**src/rtl/shift_add_ctrl_if.sv**
```systemverilog
// shift_add_ctrl_if
//   Bundles the host job handshake and the ADD_SEQ datapath bus seen by the
//   shift_add_ctrl sequencer.
//   Host side      : Start, Abort, Coeff, Operand, Len  -> sequencer
//                    Busy, Done, Result                 <- sequencer
//   Datapath side  : ParallelOut                        -> sequencer
//                    DpReset_n, ParaLoad, CoeffData,
//                    SerialIn, EnableShiftAdd           <- sequencer
//   slave  : the sequencer's view
//   master : the environment's view (host logic plus datapath)
interface shift_add_ctrl_if #(
    parameter int DATA_W = 8,
    parameter int CNT_W  = 4
);
    // host job request
    logic              Start;
    logic              Abort;
    logic [DATA_W-1:0] Coeff;
    logic [DATA_W-1:0] Operand;
    logic [CNT_W-1:0]  Len;
    // host status / result
    logic              Busy;
    logic              Done;
    logic [DATA_W-1:0] Result;
    // datapath bus
    logic [DATA_W-1:0] ParallelOut;
    logic              DpReset_n;
    logic              ParaLoad;
    logic [DATA_W-1:0] CoeffData;
    logic              SerialIn;
    logic              EnableShiftAdd;

    modport slave (
        input  Start, Abort, Coeff, Operand, Len, ParallelOut,
        output Busy, Done, Result,
        output DpReset_n, ParaLoad, CoeffData, SerialIn, EnableShiftAdd
    );

    modport master (
        output Start, Abort, Coeff, Operand, Len, ParallelOut,
        input  Busy, Done, Result,
        input  DpReset_n, ParaLoad, CoeffData, SerialIn, EnableShiftAdd
    );
endinterface

```
**src/rtl/shift_add_ctrl.sv**
```systemverilog
// shift_add_ctrl
//   Sequencer for the serial shift-add datapath (ADD_SEQ). One job per Start:
//   clear the datapath, parallel-load the coefficient, stream the operand
//   LSB-first with EnableShiftAdd high, let the datapath settle, then capture
//   ParallelOut into Result and pulse Done.
//   Ports:
//     Clock : rising-edge clock
//     Reset : asynchronous, active-high reset
//     bus   : shift_add_ctrl_if.slave (host handshake + datapath bus)
//   All outputs are registered; the FSM writes next-state outputs on the same
//   edge it changes state, so each output is a clean function of the state.
module shift_add_ctrl #(
    parameter int DATA_W = 8,
    parameter int CNT_W  = 4
) (
    input  logic             Clock,
    input  logic             Reset,
    shift_add_ctrl_if.slave  bus
);

    typedef enum logic [2:0] {
        IDLE,
        CLEAR,
        LOAD,
        SHIFT,
        SETTLE,
        DONE
    } state_t;

    localparam logic [CNT_W-1:0] FULL_LEN = CNT_W'(DATA_W);

    state_t            state;
    logic [DATA_W-1:0] coeff_q;
    logic [DATA_W-1:0] opreg;
    logic [CNT_W-1:0]  leff;
    logic [CNT_W-1:0]  cnt;
    logic [CNT_W-1:0]  len_clamped;

    // Zero or out-of-range lengths mean a full-width job.
    always_comb begin
        len_clamped = bus.Len;
        if (bus.Len == '0 || bus.Len > FULL_LEN)
            len_clamped = FULL_LEN;
    end

    always_ff @(posedge Clock or posedge Reset) begin
        if (Reset) begin
            state              <= IDLE;
            coeff_q            <= '0;
            opreg              <= '0;
            leff               <= '0;
            cnt                <= '0;
            bus.DpReset_n      <= 1'b1;
            bus.ParaLoad       <= 1'b0;
            bus.CoeffData      <= '0;
            bus.SerialIn       <= 1'b0;
            bus.EnableShiftAdd <= 1'b0;
            bus.Busy           <= 1'b0;
            bus.Done           <= 1'b0;
            bus.Result         <= '0;
        end else begin
            // Strobes are single-state; default them off so at most one of
            // DpReset_n low / ParaLoad / EnableShiftAdd is ever asserted.
            bus.DpReset_n      <= 1'b1;
            bus.ParaLoad       <= 1'b0;
            bus.SerialIn       <= 1'b0;
            bus.EnableShiftAdd <= 1'b0;
            bus.Done           <= 1'b0;

            if (state != IDLE && bus.Abort) begin
                // Cancel: no capture, no Done, Result keeps its old value.
                // From DONE this is indistinguishable from the normal exit.
                state         <= IDLE;
                bus.Busy      <= 1'b0;
                bus.CoeffData <= '0;
            end else begin
                unique case (state)
                    IDLE: begin
                        if (bus.Start && !bus.Abort) begin
                            coeff_q       <= bus.Coeff;
                            opreg         <= bus.Operand;
                            leff          <= len_clamped;
                            cnt           <= '0;
                            state         <= CLEAR;
                            bus.DpReset_n <= 1'b0;
                            bus.Busy      <= 1'b1;
                        end else begin
                            bus.Busy      <= 1'b0;
                            bus.CoeffData <= '0;
                        end
                    end
                    CLEAR: begin
                        state         <= LOAD;
                        bus.ParaLoad  <= 1'b1;
                        bus.CoeffData <= coeff_q;
                    end
                    LOAD: begin
                        // First serial bit is presented on entry to SHIFT.
                        state              <= SHIFT;
                        bus.EnableShiftAdd <= 1'b1;
                        bus.SerialIn       <= opreg[0];
                        opreg              <= opreg >> 1;
                        cnt                <= CNT_W'(1);
                    end
                    SHIFT: begin
                        // cnt counts bits already presented; leave once the
                        // Leff-th bit has had its enabled cycle.
                        if (cnt == leff) begin
                            state <= SETTLE;
                        end else begin
                            bus.EnableShiftAdd <= 1'b1;
                            bus.SerialIn       <= opreg[0];
                            opreg              <= opreg >> 1;
                            cnt                <= cnt + CNT_W'(1);
                        end
                    end
                    SETTLE: begin
                        // Capture on the edge into DONE so Result is already
                        // valid while Done is high.
                        state      <= DONE;
                        bus.Done   <= 1'b1;
                        bus.Result <= bus.ParallelOut;
                    end
                    DONE: begin
                        state         <= IDLE;
                        bus.Busy      <= 1'b0;
                        bus.CoeffData <= '0;
                    end
                    default: begin
                        state         <= IDLE;
                        bus.Busy      <= 1'b0;
                        bus.CoeffData <= '0;
                    end
                endcase
            end
        end
    end

endmodule

```
**src/flat_wrapper.sv**
```systemverilog
// flat-port wrapper written by rule: the top's interface ports become plain ports
module shift_add_ctrl_flat 
#(
    parameter int DATA_W = 8,
    parameter int CNT_W  = 4
)
  (Clock, Reset, bus_Start, bus_Abort, bus_Coeff, bus_Operand, bus_Len, bus_ParallelOut, bus_Busy, bus_Done, bus_Result, bus_DpReset_n, bus_ParaLoad, bus_CoeffData, bus_SerialIn, bus_EnableShiftAdd);
  shift_add_ctrl_if #(.DATA_W(DATA_W), .CNT_W(CNT_W)) bus_i ();
  input  logic Clock;
  input  logic Reset;
  input wire logic [$bits(bus_i.Start)-1:0] bus_Start;
  input wire logic [$bits(bus_i.Abort)-1:0] bus_Abort;
  input wire logic [$bits(bus_i.Coeff)-1:0] bus_Coeff;
  input wire logic [$bits(bus_i.Operand)-1:0] bus_Operand;
  input wire logic [$bits(bus_i.Len)-1:0] bus_Len;
  input wire logic [$bits(bus_i.ParallelOut)-1:0] bus_ParallelOut;
  output wire logic [$bits(bus_i.Busy)-1:0] bus_Busy;
  output wire logic [$bits(bus_i.Done)-1:0] bus_Done;
  output wire logic [$bits(bus_i.Result)-1:0] bus_Result;
  output wire logic [$bits(bus_i.DpReset_n)-1:0] bus_DpReset_n;
  output wire logic [$bits(bus_i.ParaLoad)-1:0] bus_ParaLoad;
  output wire logic [$bits(bus_i.CoeffData)-1:0] bus_CoeffData;
  output wire logic [$bits(bus_i.SerialIn)-1:0] bus_SerialIn;
  output wire logic [$bits(bus_i.EnableShiftAdd)-1:0] bus_EnableShiftAdd;
  assign bus_i.Start = bus_Start;
  assign bus_i.Abort = bus_Abort;
  assign bus_i.Coeff = bus_Coeff;
  assign bus_i.Operand = bus_Operand;
  assign bus_i.Len = bus_Len;
  assign bus_i.ParallelOut = bus_ParallelOut;
  assign bus_Busy = bus_i.Busy;
  assign bus_Done = bus_i.Done;
  assign bus_Result = bus_i.Result;
  assign bus_DpReset_n = bus_i.DpReset_n;
  assign bus_ParaLoad = bus_i.ParaLoad;
  assign bus_CoeffData = bus_i.CoeffData;
  assign bus_SerialIn = bus_i.SerialIn;
  assign bus_EnableShiftAdd = bus_i.EnableShiftAdd;
  shift_add_ctrl #(.DATA_W(DATA_W), .CNT_W(CNT_W)) u_core (.Clock(Clock), .Reset(Reset), .bus(bus_i));
endmodule
```
**config.mk**
```make
export PLATFORM = ihp-sg13g2
export DESIGN_NAME = shift_add_ctrl_flat
export DESIGN_NICKNAME = d
export VERILOG_FILES = /design/src/rtl/shift_add_ctrl_if.sv /design/src/rtl/shift_add_ctrl.sv /design/src/flat_wrapper.sv
export SDC_FILE = /design/constraint.sdc
export NUM_CORES = 1
export LEC_CHECK = 0
export BUFFER_PORTS_ARGS = -buffer_cell sg13g2_buf_2
export CORE_MARGIN = 25
export CORE_UTILIZATION = 50
export CTS_CLUSTER_DIAMETER = 200
export DETAILED_ROUTE_END_ITERATION = 8
export PLACE_DENSITY_LB_ADDON = 0.3
export SYNTH_ARGS = -nofsm -noshare
export SYNTH_HDL_FRONTEND = slang
export SYNTH_SLANG_ARGS = --single-unit
```
**constraint.sdc**
```tcl
create_clock -name Clock -period 2.7 [get_ports Clock]
set_input_delay 0.27 -clock Clock [delete_from_list [all_inputs] [get_ports Clock]]
set_output_delay 0.27 -clock Clock [all_outputs]
set_load 0.1 [all_outputs]
```
==> results of run 1 <==
==> kinds of logic (layout without fill, tap and decap cells) <==
group	Yosys count	in the layout	synth area share [%]
XOR/XNOR	4	4	1.43
multiplexers	32	32	14.4
flip-flops	49	49	59.2
AND/OR/NAND/NOR	56	56	13.5
AO/OA/AOI/OAI	24	24	5.91
buffers and inverters	27	101	5.55
==> state kept, by name (all words and copies together) (netlist names) <==
signal                     cells
u_core.bus.CoeffData           8
u_core.bus.SerialIn            1
u_core.coeff_q                 8
u_core.bus.Result              8
u_core.opreg                   8
u_core.leff                    4
u_core.state                   3
u_core.bus.DpReset_n           1
u_core.cnt                     4
u_core.bus.Done                1
u_core.bus.Busy                1
u_core.bus.ParaLoad            1
u_core.bus.EnableShiftAdd      1
==> routing by layer <==
metal / up-vias / global-route usage, % / wire length, um
Metal4: 0 / 0 / 39
Metal5: - / 0 / 0
Metal1: 835 / - / -
Metal2: 667 / 12.1 / 3510
Metal3: 11 / 7.89 / 3120
==> placed cells by master (no fill, tap or decap), drive strengths merged <==
master,n
xnor2,4
nand4,3
nor4,4
and2,4
or3,2
nor2b,2
nand3,2
or2,1
and4,1
a22oi,1
inv,24
o21ai,14
and3,3
dfrbpq,49
nor3,4
mux2,32
nand3b,1
a21o,4
a21oi,5
or4,2
nor2,8
buf,77
nand2,14
nand2b,5
==> worst max-delay path, delay by kind of cell, from the launching register on <==
kind                   cells  cell delay (ns)
AO/OA/AOI/OAI              1             0.08
buffers and inverters      2             0.40
flip-flops                 1             0.24
AND/OR/NAND/NOR            3             0.44
==> report_power, final <==
| group | total, uW | internal (uW) | switching (uW) |
|---|---|---|---|
| sequential | 1280 | 1220 | 59.6 |
| combinational | 500 | 167 | 332 |
| clock | 285 | 131 | 154 |
==> metrics by stage <==
step           cells  cell area (sq um)
5_1_grt          266               4680
2_1_floorplan    192               4050
3_3_place_gp     250               4510
3_5_place_dp     250               4510
4_1_cts          266               4680
6_report         266               4680
==> cell type report <==
type	count	area share, %
multi-input combinational	116	30.5
inverter	17	1.98
clock inverter	7	0.814
clock buffer	9	2.79
timing repair buffer	68	12.6
sequential	49	51.3
==> path summary, 6_finish.rpt <==
kind,start,endpoint,slack (ns),cells past startpoint
hold / removal,bus_Len[1],u_core.leff[1],0.22,3
min in group asynchronous,Reset,u_core.bus.Result[0],0.36,2
max in group asynchronous,Reset,u_core.coeff_q[0],1.65,5
setup reg to reg,u_core.state[0],u_core.opreg[7],1.43,6
hold reg to reg,u_core.opreg[0],u_core.bus.SerialIn,0.27,1
setup / recovery,u_core.state[0],u_core.opreg[7],1.43,6
==> summary.txt, run 1 <==
Drt
  • DRC Markers: 0
  • Antenna viol nets, final: 0
  • DR vias: 1513
  • 1st-pass router iterations: 4
  • Vias per Instance: 5.69
  • WL/cell: 25.1 um
  • First DRT Iteration DRCs: 44
  • Total wire length: 6.67 mm

Logic synthesis
  • Post-synth top cells: 49 x dfrbpq_1, 31 x mux2_1, 17 x inv_1
  • Synth Flop Type: dfrbpq_1
  • Seq cells post-synth: 49
  • Most common cell in the synthesized netlist: dfrbpq_1
  • Top post-synthesis cells by area: dfrbpq_1 59%, mux2_1 14%, o21ai_1 3.1%
  • Mapped Cells: approximately 190
  • Post-Synthesis Cell Area: a little over 0.004 sq mm
  • Post-synthesis sequential area ratio: between 50% and 60%
  • Mapped Nets: ~220
  • Syn_area_per_cell: 21.1 sq um
  • Synth Warn #: 1
  • Distinct cells, synth: 30
  • Share of the synthesized area in the top cell type: between 50% and 60%
  • Most area-hungry cell type in the Yosys netlist: dfrbpq_1

Timing
  • Worst hold slack: 0.221 ns
  • Clock skew: 0.00464 ns
  • Max-slew violations: 0
  • Setup ws final: 1.43 ns
  • Fmax: 786 MHz
  • Relative slew slack: 89.0%
  • Fin. Hold Viols: 0
  • Total negative slack: 0 ns
  • Max-fanout violation count: 0
  • Unrepaired setup endpoints after global routing: no
  • Worst Tran Pin Value: 0.275 ns
  • # setup viols final: 0
  • Min cycle time layout: roughly 1.3 ns
  • Final worst-path cycle share: 47.1%

Final layout
  • Ant. Diodes: 0
  • Core Util, Final: 60.3%
  • Area growth, synth to finish: 15.5%
  • Fill count: 408
  • Area occupied by multi-input gates: 0.00143 sq mm
  • Share of cells above drive strength 1: 25.9%
  • Reg area: 0.00240 sq mm
  • Final #Nets: 293

Die
  • Starting Density: a little over half
  • Core area: 0.00776 sq mm
  • Tap cells: 0
  • Die Span Y: 140 um
  • Area of the die: 0.0196 sq mm
  • I/O Pins: 54
  • Row cnt: 23
  • Die Width: between 100 and 150 um

GRT
  • First-pass GRT wire length: 10.5 mm
  • Global route overflow: 0
  • GRT Overall Usage: 4.87%
  • Antenna violations before repair: 0
  • Largest net degree at the start of global routing: 9
  • Vias in the first global route: about 1600

Placement
  • DPL Wire Length: 5.44 mm
  • Final GP Congestion: 0.532
  • Port bufs: 53
  • DP Worst Slack: 1.29 ns

Clocking
  • CTS tree: built
  • H-tree levels: 3
  • CTS Sinks: 49
  • Hold-fix buffers at CTS: 0
  • Cts repair resizes: 0
  • Clock transition at path regs: 0.05 ns
  • Post-CTS setup buffer count: 0
  • Clock tree buffer depth: 2
  • CTS buffer count: 9
  • Clock root buffer: buf_4
  • Later-pin clock latency in the skew report: 0.23 ns

Critical path
  • Max stage delay on crit path: 0.24 ns
  • Crit-path cells: nor2_2 -> nand3_1 -> buf_1 -> buf_1 -> nor2_1 -> a21o_1
  • CP required: 2.81 ns
  • Crit Path Max Fanout: 8
  • Worst Setup End Kind: register
  • CP Data Arrival Time: approximately 1.4 ns
  • Crit path kind: register to register
  • CP startpoint kind: register
  • Most frequent CP cell: buf_1
  • Worst path slowest cell: dfrbpq_1

Power
  • Max rail drop VDD: 4.51 mV
  • Power per Cell Area: 441 mW/mm^2
  • LEAKAGE: 0.218 uW
  • Total Power: between 2000 and 2500 uW

Job
  • Max Cap Violations: 0

Run status
  • Status: complete, no violations

Worst hold path
  • Hold Path Class: input port to register
Power figures use the tool's default switching activity.
==> run 2, diff against run 1 <==
- CORE_UTILIZATION: 50 -> 49
- clock period: 2.7 -> 1.1 ns (I/O delays scaled with it)
==> run 2 against run 1 <==
  * Critical path depth is 1 lower
  * Utilization grew 1.0 points
  * Maximum frequency grew 21%
  * First-iteration DRC count up 100%
  * Combinational power increased to 2.5 times the previous value
  * Design area rose by 2.8%
  * Highest routed layer unchanged
==> summary.txt, run 2 (synthesized netlist as in run 1, its figures left out) <==
Timing
  • Relative slew slack: 91.1% (+2.1 points)
  • Unrepaired setup endpoints after global routing: no
  • Total negative slack: 0 ns (unchanged)
  • Fmax: 952 MHz (+21%)
  • Min cycle time layout: 1.05 ns (-0.222 ns)
  • # setup viols final: 0 (unchanged)
  • Final worst-path cycle share: 95.5% (+48 points)
  • Fin. Hold Viols: 0 (unchanged)
  • Max-fanout violation count: 0 (unchanged)
  • Max-slew violations: 0 (unchanged)
  • Worst Tran Pin Value: 0.223 ns (-0.0517 ns)
  • Clock skew: 0.00413 ns (-0.000512 ns)
  • Worst hold slack: 0.0596 ns (-0.161 ns)

Power
  • Power per Cell Area: 1060 mW/mm^2 (+140%)
  • LEAKAGE: 0.218 uW (+0.20%)
  • Total Power: 5110 uW (+150%)
  • Max rail drop VDD: 11.4 mV (+150%)

Placement
  • Port bufs: 53 (unchanged)
  • DPL Wire Length: 5.46 mm (+0.44%)
  • Placed Cells: 257 (+2.8%)
  • Final GP Congestion: 0.542 (+1.8%)

Clocking
  • CTS Sinks: 49 (unchanged)
  • CTS buffer count: 9 (unchanged)
  • Clock transition at path regs: 0.05 ns (about the same)
  • Clock tree buffer depth: 2 (unchanged)
  • Later-pin clock latency in the skew report: 0.23 ns (about the same)
  • CTS tree: built
  • H-tree levels: 3 (unchanged)
  • Clock root buffer: buf_4
  • Hold-fix buffers at CTS: 0 (unchanged)

Critical path
  • Crit Path Max Fanout: 8 (unchanged)
  • Crit-path cells: xnor2_1 -> nand4_1 -> a21oi_2 -> buf_4 -> mux2_1
  • Worst path slowest cell: dfrbpq_1
  • Crit path kind: register to register
  • CP required: 1.21 ns (-1.60 ns)
  • CP Data Arrival Time: 1.16 ns (-0.23 ns)
  • Worst Setup End Kind: register
  • WP buf/inv: 1 (-1)
  • CP startpoint kind: register
  • Max stage delay on crit path: 0.23 ns (about the same)
  • CP top delay family: flip-flops
  • R2R setup slack: 0.05 ns (-1.38 ns)

GRT
  • Metal4 GRT Util: 0.0703% (+0.070 points)
  • Global route overflow: 0 (unchanged)
  • Metal2 Use GR: 12.3% (+0.23 points)
  • GRT Overall Usage: 4.93% (+0.061 points)
  • Largest net degree at the start of global routing: 9 (unchanged)
  • Antenna violations before repair: 0 (unchanged)
  • Metal3 Use GR: 7.88% (-0.015 points)
  • First-pass GRT wire length: 10.6 mm (+0.34%)
  • Gr busiest metal: Metal2
  • Vias in the first global route: 1664 (+0.97%)

Die
  • Die Span Y: 141 um (+0.65%)
  • Starting Density: 51.7% (-0.56 points)
  • I/O Pins: 54 (unchanged)
  • Tap cells: 0 (unchanged)
  • Row cnt: 23 (unchanged)
  • Area of the die: 0.0199 sq mm (+1.3%)
  • Die Width: 141 um (+0.65%)
  • Core area: 0.00785 sq mm (+1.1%)

Run status
  • Status: complete, no violations

Drt
  • Metal2 WL: 3.67 mm (+4.7%)
  • Metal3 wire length: 3.10 mm (-0.80%)
  • DR WL Metal4: 82 um (+110%)
  • Antenna viol nets, final: 0 (unchanged)
  • First DRT Iteration DRCs: 90 (+100%)
  • Total wire length: 6.85 mm (+2.7%)
  • WL/cell: 24.9 um (-0.62%)
  • DRC Markers: 0 (unchanged)
  • Vias per Instance: 5.63 (-1.0%)
  • DR vias: 1548 (+2.3%)
  • 1st-pass router iterations: 4 (unchanged)

Job
  • Max Cap Violations: 0 (unchanged)

Final layout
  • Final #Nets: 302 (+3.1%)
  • Core Util, Final: 61.3% (+1.0 points)
  • Most frequent cells in the layout: 62 x buf_2, 48 x dfrbpq_1, 31 x mux2_1
  • Ant. Diodes: 0 (unchanged)
  • Area growth, synth to finish: 18.7%
  • Share of cells above drive strength 1: 30.5% (+4.6 points)
  • Layout Cells excl Fill: 275 (+3.4%)
  • Leading cell type in the layout, fill and taps excluded: buf_2

Worst hold path
  • Hold Path Class: input port to register
## run 2: final timing paths
kind	end	cells after the start	startpoint
worst max register to register	u_core.opreg[1]	5	u_core.cnt[3]
worst min-delay path	u_core.leff[0]	3	bus_Len[0]
worst max-delay path	u_core.opreg[1]	5	u_core.cnt[3]
max in group asynchronous	u_core.coeff_q[0]	4	Reset
min in group asynchronous	u_core.coeff_q[5]	2	Reset
worst min register to register	u_core.bus.SerialIn	1	u_core.opreg[0]
## run 2: stage by stage
stage          area [sq um]  setup slack [ns]
4_1_cts                4800            0.0342
2_1_floorplan          4060             0.167
3_5_place_dp           4620           0.00170
6_report               4810            0.0496
5_1_grt                4810           0.00418
3_3_place_gp           4620            0.0779
## run 2: power breakdown
group	switching [uW]	total [uW]	internal, uW
combinational	826	1270	439
clock	376	697	320
sequential	147	3140	3000
total	1350	5110	3760
## run 2: metal layers
layer / part of all wire (%) / vias to the layer above
Metal4: 1.2 / 0
Metal1: - / 855
Metal3: 45 / 15
Metal5: 0 / -
Metal2: 54 / 678
## run 2: worst register-to-register path: cells and delay by family, from the launching register on
family                    cells  stage delay, ns
muxes                         1            0.16
DFF                           1            0.23
xor gates and xnor gates      1            0.13
and+or+nand+nor               1            0.16
AOI/OAI and AO/OA             1            0.12
buffers and inverters         1            0.14
## run 2: area by class of cell
cell class                      count  area [sq um]
Clock inverter                      7          38.1
Sequential cell                    49          2400
Fill cell                         406          3040
Clock buffer                        9           131
Multi-Input combinational cell    116          1430
Inverter                           17          94.3
Timing Repair Buffer               77           717
## run 2: timing repair
| action | 4_1_cts | 5_1_grt |
|---|---|---|
| resized for setup | 0 | 1 |
| setup buffers | 1 | 1 |
| gates cloned | 0 | 0 |
| endpoints found under the setup margin | 5 | 14 |
| pin swaps | 2 | 3 |
==> run 3, diff against run 2 <==
- CORE_MARGIN: 25 -> unset
==> run 3 against run 2 <==
  * Global-route usage rose by 1.2 points
  * Worst setup slack barely moved
  * Clock power rose by 2%
  * Hold slack got worse by 0.0046 ns
  * Maximum frequency barely moved
  * Register-to-register slack barely moved
  * Sequential cell count did not move
  * Via count rose by 3.4%
  * Clock-buffer cell count did not move
  * Die area fell by 20%
  * Largest power group unchanged
==> summary.txt, run 3 (synthesized netlist as in run 1, its figures left out) <==
Final layout
  • Share of cells above drive strength 1: 28.0% (-2.6 points)
  • Area growth, synth to finish: 19.2%
  • Ant. Diodes: 0 (unchanged)
  • Core Util, Final: 61.6% (+0.25 points)
  • Most frequent cells in the layout: 55 x buf_2, 48 x dfrbpq_1, 31 x mux2_1
  • Leading cell type in the layout, fill and taps excluded: buf_2
  • Fill count: 396 (-2.5%)
  • Final #Nets: 306 (+1.3%)
  • Reg area: 0.00240 sq mm (unchanged)
  • Area occupied by multi-input gates: 0.00143 sq mm (+0.25%)

Job
  • Max Cap Violations: 0 (unchanged)

Timing
  • Worst Tran Pin Value: 0.222 ns (-0.000656 ns)
  • Fmax: 952 MHz (about the same)
  • Fin. Hold Viols: 0 (unchanged)
  • Max-slew violations: 0 (unchanged)
  • Max-fanout violation count: 0 (unchanged)
  • Setup ws final: 0.0495 ns (-0.0000265 ns)
  • Clock skew: 0.00496 ns (+0.000829 ns)
  • Min cycle time layout: 1.05 ns (+0.0000265 ns)
  • Final worst-path cycle share: 95.5% (about the same)
  • Unrepaired setup endpoints after global routing: yes
  • # setup viols final: 0 (unchanged)
  • Relative slew slack: 91.1% (about the same)

Drt
  • Metal3 wire length: 2.99 mm (-3.3%)
  • Metal2 WL: 3.50 mm (-4.7%)
  • DRC Markers: 0 (unchanged)
  • Vias per Instance: 5.73 (+1.9%)
  • DR vias: 1600 (+3.4%)
  • First DRT Iteration DRCs: 113 (+26%)
  • WL/cell: 23.8 um (-4.4%)
  • 1st-pass router iterations: 4 (unchanged)
  • Total wire length: 6.64 mm (-3.0%)
  • Antenna viol nets, final: 0 (unchanged)
  • DR WL Metal4: 147 um (+79%)

Power
  • Power share of the clock group: 13.9% (+0.3 points)
  • Sw Ratio: 26.7% (+0.23 points)
  • P_sw: 1370 uW (+1.4%)
  • LEAKAGE: 0.218 uW (about the same)
  • Power per Cell Area: 1060 mW/mm^2 (about the same)
  • Max rail drop VDD: 11.2 mV (-2.0%)
  • Power Internal: 3760 uW (+0.20%)
  • Gate power share: 24.9% (about the same)
  • Sequential power share: 61.3% (-0.3 points)

Clocking
  • CTS buffer count: 9 (unchanged)
  • Clock transition at path regs: 0.05 ns (about the same)
  • Later-pin clock latency in the skew report: 0.23 ns (about the same)
  • CTS Sinks: 49 (unchanged)
  • CTS tree: built
  • H-tree levels: 3 (unchanged)
  • Clock root buffer: buf_4
  • Clock tree buffer depth: 2 (unchanged)

Die
  • Starting Density: 51.7% (unchanged)
  • I/O Pins: 54 (unchanged)
  • Die Width: 126 um (-11%)
  • Die Span Y: 126 um (-11%)
  • Row cnt: 23 (unchanged)
  • Area of the die: 0.0159 sq mm (-20%)
  • Core area: 0.00785 sq mm (unchanged)
  • Tap cells: 0 (unchanged)

Critical path
  • FF-to-FF path depth: 5 (unchanged)
  • Crit path kind: register to register
  • Crit Path Max Fanout: 8 (unchanged)
  • CP startpoint kind: register
  • R2R setup slack: 0.05 ns (about the same)
  • CP Data Arrival Time: 1.16 ns (about the same)
  • FF-to-FF End: u_core.opreg[4]
  • CP required: 1.21 ns (about the same)
  • Reg2Reg Launch Point: u_core.cnt[3]
  • Worst Setup End Kind: register

Worst hold path
  • Hold Crit Start: bus_Len[2]
  • Hold Path Class: input port to register
  • WHS Endpoint: u_core.leff[2]
  • Hold Crit Depth: 3 (unchanged)

GRT
  • Largest net degree at the start of global routing: 9 (unchanged)
  • GRT Overall Usage: 6.16% (+1.2 points)
  • First-pass GRT wire length: 10.7 mm (+1.3%)
  • Global route overflow: 0 (unchanged)
  • Vias in the first global route: 1690 (+1.6%)
  • Antenna violations before repair: 0 (unchanged)

Placement
  • Final GP Congestion: 0.506 (-6.6%)
  • DPL Wire Length: 5.27 mm (-3.6%)
  • DP Worst Slack: 0.0456 ns (+0.0439 ns)
  • Port bufs: 53 (unchanged)

Run status
  • Status: complete, no violations
[run 3: cell count changes in the layout (fill, tap and decap cells not counted)]
cell     before  now
nor2b_1       2    1
buf_1        10   21
nor2b_2       0    1
buf_2        62   55
[run 3: power by group through the flow]
| stage | sequential [uW] | clock [uW] | combinational (uW) |
|---|---|---|---|
| finish | 3140 | 711 | 1280 |
| global route | 3170 | 811 | 1360 |
| CTS | 3150 | 735 | 1270 |
| detailed placement | 3180 | 0 | 1270 |
| global placement | 3170 | 0 | 1250 |
| floorplan | 3670 | 0 | 491 |
[run 3: worst max-delay path by stage]
stage	from	endpoint	slack, ns	cells after the start
after CTS	u_core.cnt[1]	u_core.opreg[4]	0.03	5
after detailed placement	u_core.cnt[1]	u_core.opreg[4]	0.05	5
final	u_core.cnt[3]	u_core.opreg[4]	0.05	5
after global placement	u_core.cnt[1]	u_core.opreg[4]	0.11	5
after global routing	u_core.cnt[3]	u_core.opreg[4]	-0.03	5
after floorplan	u_core.cnt[1]	u_core.opreg[5]	0.17	5
[run 3: final cells by class]
class	instances	area share (%)
Timing Repair Buffer	81	15.2
Multi-Input combinational cell	116	29.6
Inverter	17	1.95
Sequential cell	49	49.7
Clock buffer	9	2.70
Clock inverter	7	0.789
[run 3: what timing repair did]
item | CTS | global route
gates resized for setup | 0 | 3
hold endpoints to repair | 0 | 0
hold buffers | 0 | 0
setup endpoints to repair | 0 | 11
setup buffers | 0 | 3
[run 3: metal layers]
metal   share of wire (%)  GRT usage (%)
Metal4                2.2              0
Metal3                 45           9.70
Metal5                  0              0
Metal2                 53           15.7
[run 3: worst max-delay path, cell delays in order, from the launching register on]
cell and delay (ns):
dfrbpq_1 0.22, xnor2_1 0.12, nand4_1 0.16, a21oi_2 0.15, buf_8 0.12, mux2_1 0.16
[run 3: per-stage QoR]
| stage | cells | setup TNS, ns | hold WS, ns | cell area [sq um] | power (uW) |
|---|---|---|---|---|---|
| after floorplan | 192 | 0 | 0.166 | 4060 | 4160 |
| after global placement | 260 | 0 | 0.268 | 4620 | 4420 |
| after detailed placement | 260 | 0 | 0.272 | 4620 | 4450 |
| after CTS | 276 | 0 | 0.0463 | 4790 | 5160 |
| after global routing | 279 | -0.0596 | 0.0382 | 4830 | 5340 |
| final | 279 | 0 | 0.0551 | 4830 | 5130 |
